**config.mk**
```make
export PLATFORM = asap7
export DESIGN_NAME = mnist_image_loader_flat
export DESIGN_NICKNAME = d
export VERILOG_FILES = /design/src/rtl/mnist_image_loader_if.sv /design/src/rtl/mnist_image_loader.sv /design/src/flat_wrapper.sv
export SDC_FILE = /design/constraint.sdc
export NUM_CORES = 1
export LEC_CHECK = 0
export ABC_AREA = 1
export BUFFER_PORTS_ARGS = -buffer_cell BUFx2_ASAP7_75t_R
export CAP_MARGIN = 30
export CELL_PAD_IN_SITES_DETAIL_PLACEMENT = 0
export CELL_PAD_IN_SITES_GLOBAL_PLACEMENT = 2
export CORE_MARGIN = 2.5
export CORE_UTILIZATION = 39
export CORNER = WC
export DETAILED_ROUTE_END_ITERATION = 8
export GPL_ROUTABILITY_DRIVEN = 0
export PLACE_DENSITY_LB_ADDON = 0.15
export SYNTH_ARGS = -nofsm -noshare
export SYNTH_HDL_FRONTEND = slang
export SYNTH_SLANG_ARGS = --single-unit
```
**constraint.sdc**
```tcl
# times in ps, capacitances in fF
create_clock -name clk -period 420 [get_ports clk]
set_input_delay 126 -clock clk [delete_from_list [all_inputs] [get_ports clk]]
set_output_delay 126 -clock clk [all_outputs]
set_load 1 [all_outputs]
```
**src/rtl/mnist_image_loader_if.sv**
```systemverilog
// rtl/mnist_image_loader_if.sv - stream, runner write port and status bundle for the MNIST image loader
interface mnist_image_loader_if;
  logic       in_valid;
  logic [7:0] in_data;
  logic       in_ready;
  logic       write_enable;
  logic [9:0] write_addr;
  logic [7:0] write_data;
  logic [3:0] digit_in;
  logic [3:0] result_digit;
  logic       result_valid;
  logic       frame_error;
  logic       busy;

  // Loader side
  modport slave (
    input  in_valid, in_data, digit_in,
    output in_ready, write_enable, write_addr, write_data,
           result_digit, result_valid, frame_error, busy
  );

  // Stream source / runner / observer side
  modport master (
    output in_valid, in_data, digit_in,
    input  in_ready, write_enable, write_addr, write_data,
           result_digit, result_valid, frame_error, busy
  );
endinterface

```
**src/rtl/mnist_image_loader.sv**
```systemverilog
// rtl/mnist_image_loader.sv - framed byte stream to binarised runner writes, digit report and stall abort
module mnist_image_loader #(
  parameter int         N_PIXELS       = 784,
  parameter logic [7:0] SYNC_BYTE      = 8'hA5,
  parameter logic [7:0] THRESHOLD      = 8'd128,
  parameter int         TIMEOUT_CYCLES = 100000,
  parameter int         SETTLE_CYCLES  = 2
) (
  input logic                  clk,
  input logic                  rst,
  mnist_image_loader_if.slave  bus
);
  localparam int ADDR_W = 10;
  localparam int PIX_W  = $clog2(N_PIXELS + 1);
  localparam int IDLE_W = $clog2(TIMEOUT_CYCLES + 1);
  localparam int SET_W  = $clog2(SETTLE_CYCLES + 1);

  typedef enum logic [1:0] {S_IDLE, S_LOAD, S_SETTLE, S_REPORT} state_t;

  state_t              state, state_next;
  logic [PIX_W-1:0]    pix_cnt, pix_cnt_next;
  logic [IDLE_W-1:0]   idle_cnt, idle_cnt_next;
  logic [SET_W-1:0]    settle_cnt, settle_cnt_next;
  logic                write_enable, write_enable_next;
  logic [ADDR_W-1:0]   write_addr, write_addr_next;
  logic [7:0]          write_data, write_data_next;
  logic [3:0]          result_digit, result_digit_next;
  logic                result_valid, result_valid_next;
  logic                frame_error, frame_error_next;
  logic                in_ready;
  logic                xfer;

  assign in_ready = (state == S_IDLE) || (state == S_LOAD);
  assign xfer     = bus.in_valid && in_ready;

  assign bus.in_ready     = in_ready;
  assign bus.busy         = (state != S_IDLE);
  assign bus.write_enable = write_enable;
  assign bus.write_addr   = write_addr;
  assign bus.write_data   = write_data;
  assign bus.result_digit = result_digit;
  assign bus.result_valid = result_valid;
  assign bus.frame_error  = frame_error;

  // State, counters and registered outputs; reset drops any in-flight write strobe
  always_ff @(posedge clk or posedge rst) begin
    if (rst) begin
      state        <= S_IDLE;
      pix_cnt      <= '0;
      idle_cnt     <= '0;
      settle_cnt   <= '0;
      write_enable <= 1'b0;
      write_addr   <= '0;
      write_data   <= '0;
      result_digit <= '0;
      result_valid <= 1'b0;
      frame_error  <= 1'b0;
    end else begin
      state        <= state_next;
      pix_cnt      <= pix_cnt_next;
      idle_cnt     <= idle_cnt_next;
      settle_cnt   <= settle_cnt_next;
      write_enable <= write_enable_next;
      write_addr   <= write_addr_next;
      write_data   <= write_data_next;
      result_digit <= result_digit_next;
      result_valid <= result_valid_next;
      frame_error  <= frame_error_next;
    end
  end

  // Next-state and next-output decode; strobes default low, write port holds its last value
  always_comb begin
    state_next        = state;
    pix_cnt_next      = pix_cnt;
    idle_cnt_next     = idle_cnt;
    settle_cnt_next   = settle_cnt;
    write_enable_next = 1'b0;
    write_addr_next   = write_addr;
    write_data_next   = write_data;
    result_digit_next = result_digit;
    result_valid_next = 1'b0;
    frame_error_next  = 1'b0;
    case (state)
      S_IDLE: begin
        if (xfer && (bus.in_data == SYNC_BYTE)) begin
          state_next    = S_LOAD;
          pix_cnt_next  = '0;
          idle_cnt_next = '0;
        end
      end
      S_LOAD: begin
        // A transfer always wins over a timeout landing in the same cycle
        if (xfer) begin
          write_enable_next = 1'b1;
          write_addr_next   = ADDR_W'(pix_cnt);
          write_data_next   = {7'b0, (bus.in_data >= THRESHOLD)};
          pix_cnt_next      = pix_cnt + PIX_W'(1);
          idle_cnt_next     = '0;
          if (pix_cnt == PIX_W'(N_PIXELS - 1)) begin
            state_next      = S_SETTLE;
            settle_cnt_next = '0;
          end
        end else if (idle_cnt == IDLE_W'(TIMEOUT_CYCLES - 1)) begin
          state_next       = S_IDLE;
          frame_error_next = 1'b1;
        end else begin
          idle_cnt_next = idle_cnt + IDLE_W'(1);
        end
      end
      S_SETTLE: begin
        // settle_cnt is 0 in the cycle the final write strobe is on the bus
        if (settle_cnt == SET_W'(SETTLE_CYCLES - 1)) begin
          state_next = S_REPORT;
        end else begin
          settle_cnt_next = settle_cnt + SET_W'(1);
        end
      end
      S_REPORT: begin
        result_digit_next = bus.digit_in;
        result_valid_next = 1'b1;
        state_next        = S_IDLE;
      end
      default: state_next = S_IDLE;
    endcase
  end
endmodule

```
**src/flat_wrapper.sv**
```systemverilog
// flat-port wrapper written by rule: the top's interface ports become plain ports
module mnist_image_loader_flat 
#(
  parameter int         N_PIXELS       = 784,
  parameter logic [7:0] SYNC_BYTE      = 8'hA5,
  parameter logic [7:0] THRESHOLD      = 8'd128,
  parameter int         TIMEOUT_CYCLES = 100000,
  parameter int         SETTLE_CYCLES  = 2
)
  (clk, rst, bus_in_valid, bus_in_data, bus_digit_in, bus_in_ready, bus_write_enable, bus_write_addr, bus_write_data, bus_result_digit, bus_result_valid, bus_frame_error, bus_busy);
  mnist_image_loader_if bus_i ();
  input logic clk;
  input logic rst;
  input wire logic [$bits(bus_i.in_valid)-1:0] bus_in_valid;
  input wire logic [$bits(bus_i.in_data)-1:0] bus_in_data;
  input wire logic [$bits(bus_i.digit_in)-1:0] bus_digit_in;
  output wire logic [$bits(bus_i.in_ready)-1:0] bus_in_ready;
  output wire logic [$bits(bus_i.write_enable)-1:0] bus_write_enable;
  output wire logic [$bits(bus_i.write_addr)-1:0] bus_write_addr;
  output wire logic [$bits(bus_i.write_data)-1:0] bus_write_data;
  output wire logic [$bits(bus_i.result_digit)-1:0] bus_result_digit;
  output wire logic [$bits(bus_i.result_valid)-1:0] bus_result_valid;
  output wire logic [$bits(bus_i.frame_error)-1:0] bus_frame_error;
  output wire logic [$bits(bus_i.busy)-1:0] bus_busy;
  assign bus_i.in_valid = bus_in_valid;
  assign bus_i.in_data = bus_in_data;
  assign bus_i.digit_in = bus_digit_in;
  assign bus_in_ready = bus_i.in_ready;
  assign bus_write_enable = bus_i.write_enable;
  assign bus_write_addr = bus_i.write_addr;
  assign bus_write_data = bus_i.write_data;
  assign bus_result_digit = bus_i.result_digit;
  assign bus_result_valid = bus_i.result_valid;
  assign bus_frame_error = bus_i.frame_error;
  assign bus_busy = bus_i.busy;
  mnist_image_loader #(.N_PIXELS(N_PIXELS), .SYNC_BYTE(SYNC_BYTE), .THRESHOLD(THRESHOLD), .TIMEOUT_CYCLES(TIMEOUT_CYCLES), .SETTLE_CYCLES(SETTLE_CYCLES)) u_core (.clk(clk), .rst(rst), .bus(bus_i));
endmodule
```
==> results of run 1 <==
## synthesized netlist by cell type, drive strengths merged, types with 4 or more instances
master / number
AND2: 15
AND3: 9
AO21: 28
AOI21: 9
BUF: 14
DFFASRHQN: 49
INV: 52
NAND2: 30
NAND3: 7
NOR2: 50
NOR3: 4
OA21: 8
OAI21: 29
OR3: 9
XOR2: 5
## path summary, 6_finish.rpt
path                            slack, ps                         end                startpoint  depth (start not counted)
worst max-delay path                   10           u_core.pix_cnt[3]           u_core.state[1]                          8
worst min-delay path                   57  u_core.bus.result_digit[3]           bus_digit_in[3]                          2
min in group asynchronous              61    u_core.bus.write_addr[2]                       rst                          2
worst max register to register         10           u_core.pix_cnt[3]           u_core.state[1]                          8
max in group asynchronous             238         u_core.idle_cnt[11]                       rst                          3
worst min register to register         83    u_core.bus.write_addr[0]  u_core.bus.write_addr[0]                          1
## flip-flops by register name, summed over array words and instances, names as in the netlist
name	count
u_core.bus.frame_error	1
u_core.bus.result_valid	1
u_core.settle_cnt	2
u_core.bus.write_data	1
u_core.pix_cnt	10
u_core.state	2
u_core.bus.result_digit	4
u_core.bus.write_addr	10
u_core.idle_cnt	17
u_core.bus.write_enable	1
## placed cells by master, fill, tap and decap left out, types with 9 or more instances in the layout
cell / n
BUFx2: 68
DFFASRHQNx1: 49
TIEHIx1: 49
NOR2x1: 46
INVx1: 44
OAI21x1: 29
NAND2x1: 25
AO21x1: 25
AND2x2: 14
AOI21x1: 9
OR3x1: 9
BUFx6f: 9
## cell families (layout without fill, tap and decap cells)
logic type | after synthesis | count (layout) | share of synthesized area
buffers and inverters | 66 | 138 | 0.0834
xor gates and xnor gates | 7 | 7 | 0.0256
other | 2 | 56 | 0.00199
and+or+nand+nor | 126 | 126 | 0.286
AOI/OAI and AO/OA | 75 | 75 | 0.179
DFF | 49 | 49 | 0.423
## cell type report
type / count / area [um2] / area share
well taps: 76 / 2.22 / 0.0407
clock buffers: 7 / 0.510 / 0.00937
clock inverters: 1 / 0.0875 / 0.00161
flip-flops and latches: 49 / 18.6 / 0.341
repair buffers: 78 / 6.46 / 0.119
tie cells: 56 / 2.45 / 0.0450
inverters: 52 / 2.46 / 0.0453
multi-input cells: 208 / 21.7 / 0.398
## stage by stage
step,std cells,power [W],setup TNS (ps),utilization,instance area [um2]
floorplan,379,0.000315,0,-,46.2
global placement,511,0.000376,-0.315,0.489,52.8
detailed placement,511,0.000377,-29.0,0.489,52.8
CTS,521,0.000427,-0.960,0.496,53.6
global route,527,0.000457,-6.02,0.504,54.4
finish,527,0.000434,0,0.504,54.4
## metal layers
metal  global-route usage  up-vias  wire length, um
M5                 0.0101        0               16
M6                      0        0                0
M1                      -     1207                -
M2                  0.108     1695              407
M7                      0        -                0
M3                 0.0722      100              357
M4                 0.0166       16               60
## worst max-delay path, cell delays in order, from the launching register on
cell and delay (ps):
DFFASRHQNx1 111, BUFx3 45, BUFx6f 30, INVx3 16, NOR2x1 28, NAND2x2 41
BUFx6f 46, OA21x2 38, AND2x2 28
## power breakdown
| part | switching (W) | internal [W] | leakage, nW |
|---|---|---|---|
| clock | 0.0000342 | 0.0000142 | 8.01 |
| combinational | 0.000129 | 0.000109 | 451 |
| sequential | 0.0000187 | 0.000129 | 105 |
## what timing repair did
item | in CTS | in global routing
endpoints found under the setup margin | 2 | 18
cloned | 0 | 0
setup buffers | 2 | 6
hold buffers | 0 | 0
pin swaps | 0 | 4
hold endpoints to repair | 0 | 0
gates resized for setup | 0 | 9
==> metrics, run 1 <==
status=finished clean; Setup CP Type=flop to flop; crit start category=flop; synth warn=1; Site Rows=38; Initial Util=0.406; count of mapped cells out of synthesis=325; grt ovf=0; Core Area=108 um2; n_diodes=0; Yosys reg bits=between 40 and 50; Post-synth top flop=DFFASRHQNx1; CTS tree=built; I/O pin count=between 40 and 50; Clock Skew=10.0 ps; clock insertion delay at the later pin of the skew report=86 ps; clk sink count=between 40 and 50; Die Ht=around 16 um; final slew viol count=0; Clock Pin Slew Worst Setup and Hold Paths=approximately 67 ps; Via density=5.73; Final min period=approximately 400 ps; first-pass GRT wire length=1360 um; Worst setup EP type=flop; peak supply drop=3.24 mV; Max-Cap Viols=0; Fin. Hold Viols=0; arrival time worst endpoint=roughly 470 ps; # setup viols final=0; Syn Area/Cell=0.135 um2; routed vias=3018; PD cells=about 8000 nW/um2; Initial DRT Pass Iterations=2; async set or reset register ratio after synthesis=1.00; layout cell share with drive strength beyond 1=0.310; worst hold-check path type=input port to flop; DP HPWL=669 um; top post-synthesis cells by area=DFFASRHQNx1 42%, NOR2x1 9.4%, OAI21x1 7.7%; Root Driver=BUFx2; Die ar.=~240 um2; CTS Buf Count=5; Tot GR Track Use=0.0422; post-synthesis cell type count=32; final wirelength=around 840 um; Slew headroom=0.537; Leakage Power=approximately 560 nW; post-synth top area cell=DFFASRHQNx1; Port Buffers=34; crit path max fanout=15; CTS H-tree depth=2; setup slack at placement=-4.54 ps; crit share post-route=0.976; die width=15.6 um; number of global-route vias before repair=2700; area delta synth->final=24.1%; register area share after synthesis=0.423; Nets=465; DRC viols=0; Clock Tree Buf Depth=2; smallest hold slack=between 50 and 60 ps; synthesized area=between 40 and 50 um2; wire length per cell=roughly 1.6 um; share of the synthesized area in the top cell type=0.423; First DRT Iteration DRCs=57; fillers=between 500 and 600; Achievable Freq=about 2400 MHz; RSZ-0062 raised after global routing=true; Least-Margin Pin Slew=around 150 ps; Worst Path Required=between 400 and 500 ps; minimum setup slack in the final design=10.1 ps; largest net degree at the start of global routing=22; Detail Route Antenna Nets=0
No activity file was read; power rests on OpenSTA's default activity.
==> run 2: changes to the inputs <==
--- a/config.mk
+++ b/config.mk
@@ -5,7 +5,6 @@
 export SDC_FILE = /design/constraint.sdc
 export NUM_CORES = 1
 export LEC_CHECK = 0
-export ABC_AREA = 1
 export BUFFER_PORTS_ARGS = -buffer_cell BUFx2_ASAP7_75t_R
 export CAP_MARGIN = 30
 export CELL_PAD_IN_SITES_DETAIL_PLACEMENT = 0
==> constraint.sdc (replaced) <==
# times in ps, capacitances in fF
create_clock -name clk -period 430 [get_ports clk]
set_input_delay 129 -clock clk [delete_from_list [all_inputs] [get_ports clk]]
set_output_delay 129 -clock clk [all_outputs]
set_load 1 [all_outputs]
==> metrics, run 2 <==
commonest non-fill, non-tap cell in the layout=BUFx2; worst hold-check path type=input port to asynchronous set/reset pin; most frequent cells in the layout=91 x BUFx2, 49 x DFFASRHQNx1, 49 x TIEHIx1; I/O pin count=42; Worst Path Required=~490 ps; biggest regs=u_core.idle_cnt: 17 flops, u_core.bus.write_addr: 10 flops, u_core.pix_cnt: 10 flops; Port Buffers=34; Routed M4 length=around 67 um; setup slack at placement=-55.5 ps; synth warn=1; CTS Buf Count=5; area of the multi-input gates=about 16 um2; final wirelength=approximately 780 um; status=complete, but fails checks; synthesized area=around 37 um2; Core Area=around 90 um2; clock insertion delay at the later pin of the skew report=84 ps; most common cell in the netlist=DFFASRHQNx1; Clock Pin Slew Worst Setup and Hold Paths=68 ps; Reg with most FFs=u_core.idle_cnt; Die ar.=about 220 um2; setup TNS=-307 ps; Least-Margin Pin Slew=145 ps; # setup viols final=14; DP HPWL=a little under 600 um; Slew headroom=0.546; dpl cell area=about 48 um2; clk sink count=49; Setup CP Type=flop to flop; number of global-route vias before repair=2472; share of the synthesized area in the top cell type=0.498; Clock Tree Buf Depth=2; wire length per cell=1.64 um; Via density=5.82; Site Rows=35; worst setup path endpoint=u_core.idle_cnt[14]; First DRT Iteration DRCs=48; crit path max fanout=3; M3 wire length=343 um; CTS H-tree depth=2; Register Area=~19 um2; Worst setup EP type=flop; async set or reset register ratio after synthesis=1.00; Syn Area/Cell=approximately 0.15 um2; Post-synth top flop=DFFASRHQNx1; n_diodes=0; Initial Util=0.406; Tot GR Track Use=0.0427; M2 WL=~350 um; largest net degree at the start of global routing=23; layout cell share with drive strength beyond 1=0.409; peak supply drop=between 2 and 3 mV; post-synthesis cell type count=30; cts hold-fix bufs=0; DRC viols=0; Initial DRT Pass Iterations=4; Leakage Power=between 500 and 600 nW; post-layout instance area=around 50 um2; Post-synth top cells=49 x DFFASRHQNx1, 36 x INVx1, 17 x OR3x1; area delta synth->final=33.3%; arrival time worst endpoint=about 540 ps; r2r startpoint=u_core.idle_cnt[0]; Layout Utilization=0.541; Clock Skew=between 9 and 10 ps; top post-synthesis cells by area=DFFASRHQNx1 50%, INVx1 4.2%, OAI21x1 4.1%; Fin. Hold Viols=0; crit share post-route=1.11; endpoint of the lowest-slack register-to-register path=u_core.idle_cnt[14]; fillers=~520; grt ovf=0; minimum setup slack in the final design=-47.4 ps; failing checks=negative setup slack; final slew viol count=0; register area share after synthesis=0.498; Die Ht=between 10 and 15 um; Achievable Freq=~2100 MHz; first-pass GRT wire length=1220 um; count of mapped cells out of synthesis=between 200 and 300; routed vias=about 2800; post-synth top area cell=DFFASRHQNx1; Worst R2R Path Depth=6; Nets=around 420; Max-Cap Viols=0; RSZ-0062 raised after global routing=true; Yosys reg bits=49; Pwr Total=roughly 0.00042 W; PD cells=roughly 8500 nW/um2; Root Driver=BUFx2; Final min period=between 400 and 500 ps; CTS tree=built; Setup crit start=u_core.idle_cnt[0]; die width=14.8 um; crit start category=flop; Detail Route Antenna Nets=0; Largest register FFs=17; worst reg-to-reg setup slack=-47 ps
[run 2: cell count changes after synthesis, sizes merged, moves of 5 or more]
cell	change
OA21	+6
OAI21	-16
OR2	+5
OR4	+11
INV	-16
NAND2	-15
NAND3	-6
OR3	+8
AO21	-19
AND3	+6
NOR2	-47
[run 2: worst min-delay path by stage]
| stage | startpoint | end | cells after the start |
|---|---|---|---|
| final | rst | u_core.idle_cnt[6] | 2 |
| after CTS | rst | u_core.idle_cnt[6] | 2 |
| after floorplan | u_core.bus.write_addr[0] | u_core.bus.write_addr[0] | 1 |
| after global routing | rst | u_core.idle_cnt[6] | 2 |
| after global placement | u_core.bus.write_addr[0] | u_core.bus.write_addr[0] | 1 |
| after detailed placement | u_core.bus.write_addr[0] | u_core.bus.write_addr[0] | 1 |
[run 2: critical path, cell delays in order (launching register included)]
cell	delay, ps
DFFASRHQNx1	110
OR5x1	87
OR4x1	69
OR3x1	49
OR3x1	55
XOR2x2	54
AND2x2	27
[run 2: timing repair]
| item | 4_1_cts | 5_1_grt |
|---|---|---|
| hold endpoints to repair | 0 | 0 |
| gates resized for setup | 2 | 10 |
| setup buffers | 2 | 12 |
| cloned | 0 | 0 |
| pin swaps | 5 | 12 |
| endpoints found under the setup margin | 17 | 19 |
[run 2: final cells by class]
type	count	area share
sequential	49	0.374
clock buffer	7	0.0123
inverter	36	0.0331
timing repair buffer	102	0.160
multi-input combinational	152	0.329
clock inverter	1	0.00147
tie	56	0.0493
tap	70	0.0411
[run 2: metal layers]
metal | GRT usage | share of wire
M5 | 0.00951 | 0.022
M2 | 0.105 | 0.45
M4 | 0.0174 | 0.086
M7 | 0 | 0
M6 | 0 | 0
M3 | 0.0768 | 0.44
[run 2: through the flow]
| step | instances | hold slack, ps |
|---|---|---|
| 2_1_floorplan | 310 | 80.7 |
| 3_3_place_gp | 451 | 85.4 |
| 3_5_place_dp | 451 | 85.5 |
| 4_1_cts | 461 | 66.7 |
| 5_1_grt | 473 | 65.7 |
| 6_report | 473 | 67.0 |
[run 2: cells by family after synthesis]
logic type / share of synthesized area
and+or+nand+nor: 0.236
buffers and inverters: 0.0782
AOI/OAI and AO/OA: 0.147
DFF: 0.498
xor gates and xnor gates: 0.0391
other: 0.00234
[run 2: where the power goes]
group          internal [W]  switching [W]
clock network     0.0000181      0.0000325
registers          0.000147      0.0000235
logic              0.000110      0.0000926
==> run 3: changes to the inputs <==
--- a/config.mk
+++ b/config.mk
@@ -10,7 +10,7 @@
 export CELL_PAD_IN_SITES_DETAIL_PLACEMENT = 0
 export CELL_PAD_IN_SITES_GLOBAL_PLACEMENT = 2
 export CORE_MARGIN = 2.5
-export CORE_UTILIZATION = 39
+export CORE_UTILIZATION = 35
 export CORNER = WC
 export DETAILED_ROUTE_END_ITERATION = 8
 export GPL_ROUTABILITY_DRIVEN = 0
==> constraint.sdc (replaced) <==
# times in ps, capacitances in fF
create_clock -name clk -period 410 [get_ports clk]
set_input_delay 123 -clock clk [delete_from_list [all_inputs] [get_ports clk]]
set_output_delay 123 -clock clk [all_outputs]
set_load 1 [all_outputs]
==> metrics, run 3 (same netlist as run 2, synthesis figures left out) <==
peak supply drop=around 3.4 mV; GRT Max-Usage Layer=M2; layout cell share with drive strength beyond 1=0.420; Nets=roughly 430; Tot GR Track Use=0.0421; clock insertion delay at the later pin of the skew report=86 ps; minimum setup slack in the final design=-70.8 ps; PD cells=between 8000 and 9000 nW/um2; biggest regs=u_core.idle_cnt: 17 flops, u_core.bus.write_addr: 10 flops, u_core.pix_cnt: 10 flops; area delta synth->final=37.1%; DRC viols=0; largest net degree at the start of global routing=19; crit start category=flop; Final min period=a little under 500 ps; number of global-route vias before repair=2565; Largest register FFs=17; fillers=~600; die width=between 15 and 20 um; M3 Track Usage GR=0.0780; # setup viols final=25; First DRT Iteration DRCs=55; most frequent cells in the layout=90 x BUFx2, 49 x DFFASRHQNx1, 49 x TIEHIx1; sw power=~0.00016 W; failing checks=negative setup slack; Setup crit start=u_core.idle_cnt[2]; Root Driver=BUFx2; setup TNS=-794 ps; Core Area=slightly above 100 um2; Port Buffers=34; final wirelength=between 700 and 800 um; M4 global-route usage=0.0146; Worst Path Required=469 ps; dpl cell area=~48 um2; GR Util M2=0.100; CTS H-tree depth=2; Clock Skew=9.96 ps; wire length per cell=around 1.6 um; Least-Margin Pin Slew=roughly 120 ps; post-layout instance area=between 50 and 60 um2; crit path max fanout=3; Slew headroom=0.618; crit share post-route=1.17; Initial Util=0.364; arrival time worst endpoint=roughly 540 ps; first-pass GRT wire length=about 1300 um; clk sink count=between 40 and 50; CTS Buf Count=5; Reg with most FFs=u_core.idle_cnt; part of the power in registers=0.387; Achievable Freq=roughly 2100 MHz; Clock Pin Slew Worst Setup and Hold Paths=67 ps; Max-Cap Viols=0; Site Rows=37; status=complete, but fails checks; worst hold-check path type=input port to asynchronous set/reset pin; Pwr Total=about 0.00046 W; Initial DRT Pass Iterations=2; Die Ht=roughly 15 um; Leakage Power=between 500 and 600 nW; Internal=0.000298 W; CTS tree=built; final slew viol count=0; Clock Power Share=0.112; Fin. Hold Viols=0; Net Sw Frac=0.345; commonest non-fill, non-tap cell in the layout=BUFx2; DP HPWL=between 600 and 700 um; Worst setup EP type=flop; Clock Tree Buf Depth=2; Die ar.=approximately 230 um2; I/O pin count=42; grt ovf=0; Setup CP Type=flop to flop; Detail Route Antenna Nets=0; RSZ-0062 raised after global routing=true; Logic pwr share=0.501; routed vias=2759; n_diodes=0; r2r startpoint=u_core.idle_cnt[2]; Via density=5.70
run 3: cell count changes in the layout (fill, tap and decap cells not counted), sizes merged:
cell	delta
BUF	+8
INV	-1
run 3: worst paths after layout:
check	cells after the start	slack, ps	to
max	6	-71	u_core.idle_cnt[14]
min	2	51	u_core.bus.result_digit[1]
max reg2reg	6	-71	u_core.idle_cnt[14]
min in group clk	1	86	u_core.settle_cnt[1]
max in group asynchronous	3	237	u_core.pix_cnt[2]
min reg2reg	1	86	u_core.settle_cnt[1]
run 3: cell type report:
class	count	area, um2	area share
inverter	36	1.66	0.0325
multi-input combinational	152	16.5	0.322
timing repair buffer	111	9.29	0.182
tie	56	2.45	0.0479
clock buffer	6	0.569	0.0111
sequential	49	18.6	0.363
tap	74	2.16	0.0422
run 3: critical path, cell delays in order, from the launching register on:
cell,delay [ps]
DFFASRHQNx1,110
OR5x1,86
OR4x1,70
OR3x1,48
OR3x1,56
XOR2x2,55
AND2x2,28
run 3: stage by stage:
step           instances  hold WS [ps]  utilization  setup slack, ps
6_report             484          50.6        0.499            -70.8
5_1_grt              484          48.4        0.499            -74.1
4_1_cts              479          52.6        0.493            -66.5
3_5_place_dp         462          87.6        0.473            -71.4
3_3_place_gp         462          87.3        0.473            -68.9
2_1_floorplan        310          80.7            -            -69.1
run 3: repair_timing:
item / in CTS / in global routing
hold buffers: 0 / 0
endpoints found under the setup margin: 25 / 28
resized for setup: 15 / 8
setup buffers: 11 / 5
pin swaps: 11 / 7
run 3: metal layers:
layer	up-vias	wire (um)
M6	0	0
M1	1100	-
M4	22	62
M3	110	360
M7	-	0
M5	0	23
M2	1527	351
run 3: power by group through the flow:
stage	combinational, W	sequential [W]	clock, W
after CTS	0.000226	0.000177	0.0000531
after detailed placement	0.000207	0.000180	0
final	0.000229	0.000177	0.0000512
after global placement	0.000207	0.000180	0
after global routing	0.000243	0.000179	0.0000560
after floorplan	0.000131	0.000189	0
